### src/rtl/sram_req_ctrl.sv
// Request/response bridge to a single-port synchronous SRAM macro: issues one
// access per fire, captures DO a cycle later and returns in-order responses.
module sram_req_ctrl #(
  parameter int ADDR_WIDTH = 11,
  parameter int DATA_WIDTH = 32,
  parameter int RSP_DEPTH  = 2,
  parameter int READ_ONLY  = 0
) (
  input  logic                    CK,
  input  logic                    RST,
  input  logic                    req_valid,
  output logic                    req_ready,
  input  logic [ADDR_WIDTH+1:0]   req_addr,
  input  logic                    req_write,
  input  logic [DATA_WIDTH/8-1:0] req_byte,
  input  logic [DATA_WIDTH-1:0]   req_wdata,
  output logic                    rsp_valid,
  input  logic                    rsp_ready,
  output logic [DATA_WIDTH-1:0]   rsp_rdata,
  output logic                    rsp_write,
  output logic                    rsp_err,
  output logic                    CS,
  output logic [ADDR_WIDTH-1:0]   A,
  output logic                    WE,
  output logic [DATA_WIDTH/8-1:0] BYTE,
  output logic [DATA_WIDTH-1:0]   DI,
  input  logic [DATA_WIDTH-1:0]   DO
);

  localparam int PW = (RSP_DEPTH > 1) ? $clog2(RSP_DEPTH) : 1;
  localparam int CW = $clog2(RSP_DEPTH + 1);
  localparam logic [CW:0]   DEPTH_C = (CW+1)'(RSP_DEPTH);
  localparam logic [PW-1:0] LAST_P  = PW'(RSP_DEPTH - 1);
  localparam logic          RO      = (READ_ONLY != 0);

  typedef struct packed {
    logic [DATA_WIDTH-1:0] rdata;
    logic                  wr;
    logic                  err;
  } rsp_t;

  rsp_t          fifo_q [RSP_DEPTH];
  logic [PW-1:0] wp_q, wp_d, rp_q, rp_d;
  logic [CW-1:0] cnt_q, cnt_d;
  logic          infl_q, infl_wr_q, infl_err_q;

  logic          fire, pop, push, ro_wr;
  logic [CW:0]   occ;
  rsp_t          push_ent, head;
  logic          unused_addr_lsb;

  assign unused_addr_lsb = ^req_addr[1:0];

  // Counting the in-flight access reserves its buffer slot one cycle early,
  // which is what keeps the FIFO from ever overflowing.
  assign occ       = {1'b0, cnt_q} + {{CW{1'b0}}, infl_q};
  assign rsp_valid = (cnt_q != '0);
  assign pop       = rsp_valid & rsp_ready;
  assign req_ready = ~RST & ((occ < DEPTH_C) | pop);
  assign fire      = req_valid & req_ready;
  assign ro_wr     = RO & req_write;

  assign CS   = fire & ~ro_wr;
  assign WE   = fire & req_write & ~RO;
  assign A    = req_addr[ADDR_WIDTH+1:2];
  assign BYTE = req_byte;
  assign DI   = req_wdata;

  assign push           = infl_q;
  assign push_ent.rdata = infl_wr_q ? '0 : DO;
  assign push_ent.wr    = infl_wr_q;
  assign push_ent.err   = infl_err_q;

  assign head      = fifo_q[rp_q];
  assign rsp_rdata = rsp_valid ? head.rdata : '0;
  assign rsp_write = rsp_valid & head.wr;
  assign rsp_err   = rsp_valid & head.err;

  always_comb begin
    wp_d  = wp_q;
    rp_d  = rp_q;
    cnt_d = cnt_q;
    if (push) wp_d = (wp_q == LAST_P) ? '0 : wp_q + PW'(1);
    if (pop)  rp_d = (rp_q == LAST_P) ? '0 : rp_q + PW'(1);
    case ({push, pop})
      2'b10:   cnt_d = cnt_q + CW'(1);
      2'b01:   cnt_d = cnt_q - CW'(1);
      default: cnt_d = cnt_q;
    endcase
  end

  always_ff @(posedge CK) begin
    if (RST) begin
      wp_q       <= '0;
      rp_q       <= '0;
      cnt_q      <= '0;
      infl_q     <= 1'b0;
      infl_wr_q  <= 1'b0;
      infl_err_q <= 1'b0;
    end else begin
      wp_q       <= wp_d;
      rp_q       <= rp_d;
      cnt_q      <= cnt_d;
      infl_q     <= fire;
      infl_wr_q  <= req_write;
      infl_err_q <= ro_wr;
      if (push) fifo_q[wp_q] <= push_ent;
    end
  end

endmodule

### config.mk
export PLATFORM = asap7
export DESIGN_NAME = sram_req_ctrl
export DESIGN_NICKNAME = d
export VERILOG_FILES = /design/src/rtl/sram_req_ctrl.sv
export SDC_FILE = /design/constraint.sdc
export NUM_CORES = 1
export LEC_CHECK = 0
export ABC_AREA = 1
export ABC_CLOCK_PERIOD_IN_PS = 210
export BUFFER_PORTS_ARGS = -buffer_cell BUFx4_ASAP7_75t_R
export CORE_UTILIZATION = 45
export CORNER = TC
export CTS_BUF_LIST = BUFx8_ASAP7_75t_R
export DETAILED_ROUTE_END_ITERATION = 10
export PLACE_DENSITY = 0.75
export REMOVE_ABC_BUFFERS = 1
export SLEW_MARGIN = 20
export SYNTH_ARGS = -nofsm -noshare
export SYNTH_HDL_FRONTEND = slang
export SYNTH_SLANG_ARGS = --single-unit
### constraint.sdc
# times in ps, capacitances in fF
create_clock -name CK -period 210 [get_ports CK]
set_input_delay 10.5 -clock CK [delete_from_list [all_inputs] [get_ports CK]]
set_output_delay 10.5 -clock CK [all_outputs]
set_load 2 [all_outputs]
==> results of run 1 <==
-- worst reg2reg max path: cells and delay by family, from the launching register on --
family	cells	stage delay [ps]
AND/OR/NAND/NOR	3	55
AO/OA/AOI/OAI	2	27
buffers and inverters	2	51
flip-flops	1	59
-- worst max-delay path by stage --
stage                     cells after the start             to       from  slack, ps
after global routing                          4  rsp_rdata[20]  flip-flop        -51
after CTS                                     4   rsp_rdata[4]  flip-flop        -36
after global placement                        4  rsp_rdata[23]   cnt_q[0]         17
after floorplan                               1   rsp_rdata[0]  flip-flop       -123
after detailed placement                      4  rsp_rdata[23]   cnt_q[0]         16
final                                         4  rsp_rdata[22]  flip-flop        -41
-- stage by stage --
| stage | power, W | utilization |
|---|---|---|
| final | 0.00140 | 0.543 |
| after detailed placement | 0.00107 | 0.509 |
| after CTS | 0.00140 | 0.535 |
| after global placement | 0.00106 | 0.509 |
| after global routing | 0.00145 | 0.543 |
| after floorplan | 0.000980 | - |
-- logic make-up (layout without fill, tap and decap cells) --
group	after synthesis	count (layout)	share of synthesized area
buffers and inverters	119	164	0.156
and+or+nand+nor	149	149	0.246
AOI/OAI and AO/OA	110	110	0.205
DFF	73	73	0.390
xor gates and xnor gates	1	1	0.00294
other	1	1	0.000801
-- area by class of cell --
type	count	area, um^2
well taps	80	2.33
inverters	40	1.85
flip-flops and latches	73	21.3
tie cells	1	0.0437
repair buffers	108	11.7
clock inverters	5	0.350
multi-input cells	260	24.8
clock buffers	11	1.92
fillers	639	54.1
-- cells in the final DEF, fill, tap and decap left out, drive strengths merged --
cell    netlist  routed
DFFHQN       73      73
AO31          1       1
OA211        33      33
NAND3         2       2
AND2         36      36
OAI21         2       2
NAND2        36      36
NOR2         72      72
AO21         67      67
AOI211        1       1
XOR2          1       1
BUF          79     119
TIELO         1       1
AOI21         6       6
INV          40      45
AND3          3       3
-- layer usage --
metal	wire length, um	GRT usage
M2	435	0.180
M3	409	0.120
M4	169	0.0639
M5	69	0.0309
M6	84	0.0602
M7	0	0
-- power by group through the flow --
stage	clock network [W]	logic, W	registers [W]
6_report	0.000333	0.000391	0.000676
5_1_grt	0.000351	0.000414	0.000683
3_5_place_dp	0	0.000379	0.000690
4_1_cts	0.000338	0.000388	0.000677
3_3_place_gp	0	0.000374	0.000688
2_1_floorplan	0	0.000285	0.000695
-- sequential cells by signal, indices dropped and copies added, names as in the netlist, named ones only --
register / cells
infl_wr_q: 1
rp_q: 1
fifo_q: 66
wp_q: 1
cnt_q: 2
infl_q: 1
-- repair_timing --
action,CTS,global route
cloned,0,0
endpoints found under the hold margin,6,0
hold buffers,4,0
setup buffers,3,7
pin swaps,4,1
setup endpoints to repair,37,42
gates resized for setup,9,4
==> results.yml, run 1 <==
status:
  status: "finished, violations left"
  failed_checks: "negative setup slack"
yosys:
  ys_seq_area_frac: 0.390
  synthesis.area_um2: 54.6
  ys_async_sr_fraction: 0
  synth_top_area_share: 0.390
  synth_seq_cells: 73
  ys_types: 23
  ys.flop_type: "DFFHQNx1"
  yosys.cell_count.top_type: "DFFHQNx1"
  yosysTopAreaCell: "DFFHQNx1"
  yosysWarnings: 1
  synthTopCellsByCount: "DFFHQNx1 (73), NOR2x1 (72), BUFx2 (61)"
  syn_inst: 453
  syn_area_per_cell_um2: 0.121
  netlist_top_cells_area: "DFFHQNx1 (39%), NOR2x1 (12%), AO21x1 (9.1%)"
layout:
  diodes: 0
  fin_cells: 578
  areaGrowthSynthToFinish_pct: 17.6
  nets: 579
  design_area_um2: 64.3
  drive_gt1_frac: 0.422
floorplanning:
  die-area_um2: 169
  ios: 171
  dieWidth_um: 13.0
  rows: 40
  die_h_um: 13.0
  core_um2: 118
  start_util: 0.461
timing:
  final.period_utilization: 1.19
  timing.fmax_ghz: 3.99
  holdWs_ps: 2.94
  rsz0062_at_grt: "yes"
  worst_slew_pin_slew_ps: 49.9
  drv_slew: 0
  setup_ws_ps: -40.8
  finalSetupViolCount: 36
  final-hold-violation-count: 0
  min_period_ps: 251
  skew_ps: 2.39
  slew_headroom: 0.844
  fin_setup_tns_ps: -1234
power_and_ir_drop:
  p_leak_nw: 61.2
  p_comb_frac: 0.279
  swShare: 0.272
  irDropWorstVdd_mv: 9.61
  internal_power_w: 0.00102
  p_seq_frac: 0.483
  power_switching_w: 0.000381
  pwr-share-clk: 0.238
  power.density_mw_per_mm2: 21800
drt:
  drt-pass1-iter-count: 3
  wl_per_cell_um: 2.02
  ant_nets: 0
  drtIter0Drc: 51
  drt-vias-per-instance: 6.37
  drc_errors: 0
  routed_wl_um: 1170
  vias: 3681
run:
  maxCapViolations: 0
min_path:
  hold_class: "in -> reg"
  hold_path_depth: 4
  min_from: "rsp_ready"
  hold_path_end: "cnt_q[0]"
place:
  dpl_worst_slack_ps: 15.8
  gp_congestion: 0.524
  numPortBuffers: 73
  dp_cells: 548
  hpwl_um: 864
  postPlaceCellArea_um2: 60.3
grt:
  grt_pass1_vias: 3480
  grt_max_degree: 27
  overflow: 0
  grt_usage: 0.0853
  grt_first_pass_wirelength_um: 1770
critical_path:
  reg2reg_slack_ps: 8
  critical-path-slowest-cell: "DFFHQNx2"
  end_kind: "output port"
  cp_data_required_time_ps: 200
  crit_chain: "BUFx10 -> NAND2x1 -> OA211x2 -> BUFx4"
  worst-path-max-fanout: 26
  cp.buffers_inverters: 2
  worstSetupPathType: "reg -> out"
  r2r_cells: 7
  slowest_delay_ps: 66
  r2r-end: "cnt_q[1]"
  critPathLaunchType: "flip-flop"
  cp.arrival_ps: 240
  r2r-start: "cnt_q[1]"
  critPathTopFamily: "flip-flops"
clock_network:
  cts-root-buf: "BUFx8"
  clock_latency_ps: 52
  numCtsBuffers: 9
  cts.sinks: 73
  htreeDepth: 3
  cts_buffer_depth: 2
  path_clk_slew_ps: 16
  cts_tree: "done"
Power figures use the tool's default switching activity.
==> run 2, diff against run 1 <==
- CELL_PAD_IN_SITES_DETAIL_PLACEMENT: default -> 0
- CELL_PAD_IN_SITES_GLOBAL_PLACEMENT: default -> 1
- CORE_UTILIZATION: 45 -> 38
- PLACE_DENSITY: 0.75 -> default
- PLACE_DENSITY_LB_ADDON: default -> 0.1
==> run 2 against run 1 <==
  * The run still ends with negative setup slack unresolved
  * Combinational power is 1% higher
  * Fmax is 1.3% lower
  * Largest cell class unchanged
  * Clock-buffer cell count is 3 higher
  * Via count is 0.62% higher
  * Worst setup slack worse by 3.4 ps
  * Wire length is 8.4% higher
  * Sequential cell count stayed put
  * Core utilization is 8.3 points lower
  * Final cell count is 1.6% higher
  * First-iteration DRC count is 25% higher
  * Hold slack better by 0.25 ps
  * Critical path depth stayed put
==> results.yml, run 2 (synthesis gave the netlist of run 1 again) <==
status:
  status: "finished, violations left"
  failed_checks: "negative setup slack"
drt:
  drt-vias-per-instance: 6.31
  ant_nets: 0
  drc_errors: 0
  drtIter0Drc: 64
  drt-pass1-iter-count: 3
  vias: 3704
  routed_wl_um: 1270
  wl_per_cell_um: 2.16
power_and_ir_drop:
  p_seq_frac: 0.469
  p_leak_nw: 63.2
  power_switching_w: 0.000380
  power.density_mw_per_mm2: 22100
  p_comb_frac: 0.274
  irDropWorstVdd_mv: 4.55
  internal_power_w: 0.00106
  pwr-share-clk: 0.257
  swShare: 0.263
clock_network:
  htreeDepth: 3
  cts_buffer_depth: 2
  path_clk_slew_ps: 16
  cts-root-buf: "BUFx8"
  numCtsBuffers: 9
  cts.sinks: 73
  clock_latency_ps: 53
  cts_tree: "done"
critical_path:
  worstSetupPathType: "reg -> out"
  cp_data_required_time_ps: 200
  r2r-start: "infl_q"
  critPathTopFamily: "flip-flops"
  reg2reg_slack_ps: 6
  worst-path-max-fanout: 30
  cp.arrival_ps: 244
  cp.buffers_inverters: 2
  end_kind: "output port"
  r2r-end: "fifo_q[1][23]"
  slowest_delay_ps: 75
  r2r_cells: 6
  crit_chain: "BUFx12f -> NAND2x1 -> OA211x2 -> BUFx4"
  critPathLaunchType: "flip-flop"
  critical-path-slowest-cell: "DFFHQNx2"
timing:
  finalSetupViolCount: 37
  final-hold-violation-count: 0
  min_period_ps: 254
  worst_slew_pin_slew_ps: 52.4
  slew_headroom: 0.836
  timing.fmax_ghz: 3.93
  setup_ws_ps: -44.2
  holdWs_ps: 3.19
  drv_slew: 0
  final.period_utilization: 1.21
  skew_ps: 2.48
  rsz0062_at_grt: "yes"
floorplanning:
  rows: 44
  ios: 171
  die_h_um: 14.0
  core_um2: 142
  die-area_um2: 196
  dieWidth_um: 14.0
  start_util: 0.385
place:
  postPlaceCellArea_um2: 60.6
  gp_congestion: 0.492
  hpwl_um: 889
  numPortBuffers: 73
layout:
  drive_gt1_frac: 0.421
  top_regs: "fifo_q (66), cnt_q (2)"
  multi_input_area_um2: 24.8
  largest_reg_flops: 66
  fill_cells: 777
  ff_latch_area_um2: 21.3
  nets: 580
  areaGrowthSynthToFinish_pct: 19.5
  regMostFlops: "fifo_q"
  design_area_um2: 65.2
  diodes: 0
  layout_common_cells: "NOR2x1 (72), DFFHQNx1 (72), AO21x1 (57), BUFx4 (57), INVx1 (39)"
run:
  maxCapViolations: 0
grt:
  grt_first_pass_wirelength_um: 1840
  grt_usage: 0.0778
  overflow: 0
  grt_max_degree: 37
  grt_pass1_vias: 3539
min_path:
  min_from: "DO[8]"
  hold_path_end: "fifo_q[0][9]"
  hold_path_depth: 3
  hold_class: "in -> reg"
## run 2: cell count changes in the layout (fill, tap and decap cells not counted), sizes merged
cell,before,now
BUF,119,123
INV,45,42
## run 2: metrics by stage
step	TNS, ps	power [W]	setup slack [ps]	util	cells
floorplan	-5953	0.000980	-123	-	374
global placement	0	0.00107	15.1	0.427	557
detailed placement	0	0.00107	13.9	0.427	557
CTS	-1240	0.00145	-40.3	0.456	581
finish	-1431	0.00144	-44.2	0.460	587
global route	-1743	0.00149	-50.2	0.460	587
## run 2: what timing repair did
item	in CTS	in global routing
hold buffers	4	0
cloned	0	2
endpoints found under the setup margin	37	43
hold endpoints to repair	7	0
setup buffers	4	4
pin swaps	1	3
gates resized for setup	32	4
## run 2: power by group through the flow
stage          combinational (W)  clock, W  sequential [W]
2_1_floorplan           0.000285         0        0.000695
3_3_place_gp            0.000377         0        0.000688
3_5_place_dp            0.000380         0        0.000689
4_1_cts                 0.000394  0.000378        0.000677
5_1_grt                 0.000418  0.000393        0.000684
6_report                0.000395  0.000372        0.000677
## run 2: per-layer routing
layer / vias up / wire length (um) / GRT usage
M7: - / 1 / 0
M1: 1473 / - / -
M5: 72 / 90 / 0.0371
M2: 1846 / 465 / 0.154
M4: 123 / 174 / 0.0592
M3: 178 / 450 / 0.111
M6: 12 / 83 / 0.0522
## run 2: layout make-up
| type | count | area share |
|---|---|---|
| Clock inverter | 2 | 0.00179 |
| Sequential cell | 73 | 0.326 |
| Clock buffer | 14 | 0.0375 |
| Tie cell | 1 | 0.000670 |
| Inverter | 40 | 0.0284 |
| Timing Repair Buffer | 109 | 0.186 |
| Tap cell | 88 | 0.0393 |
| Multi-Input combinational cell | 260 | 0.380 |
## run 2: how the worst max path moves through the flow
stage,to,from,cells past startpoint,slack (ps)
finish,rsp_rdata[28],flip-flop,4,-44
global route,rsp_rdata[28],flip-flop,4,-50
CTS,rsp_rdata[9],flip-flop,4,-40
detailed placement,fifo_q[0][15],infl_q,5,14
global placement,rsp_rdata[21],flip-flop,4,15
floorplan,rsp_rdata[0],flip-flop,1,-123
## run 2: tightest hold or removal path: cells and delay by family
kind            cells  cell delay, ps
buf+inv             1              21
simple gates        1              19
compound gates      1              19
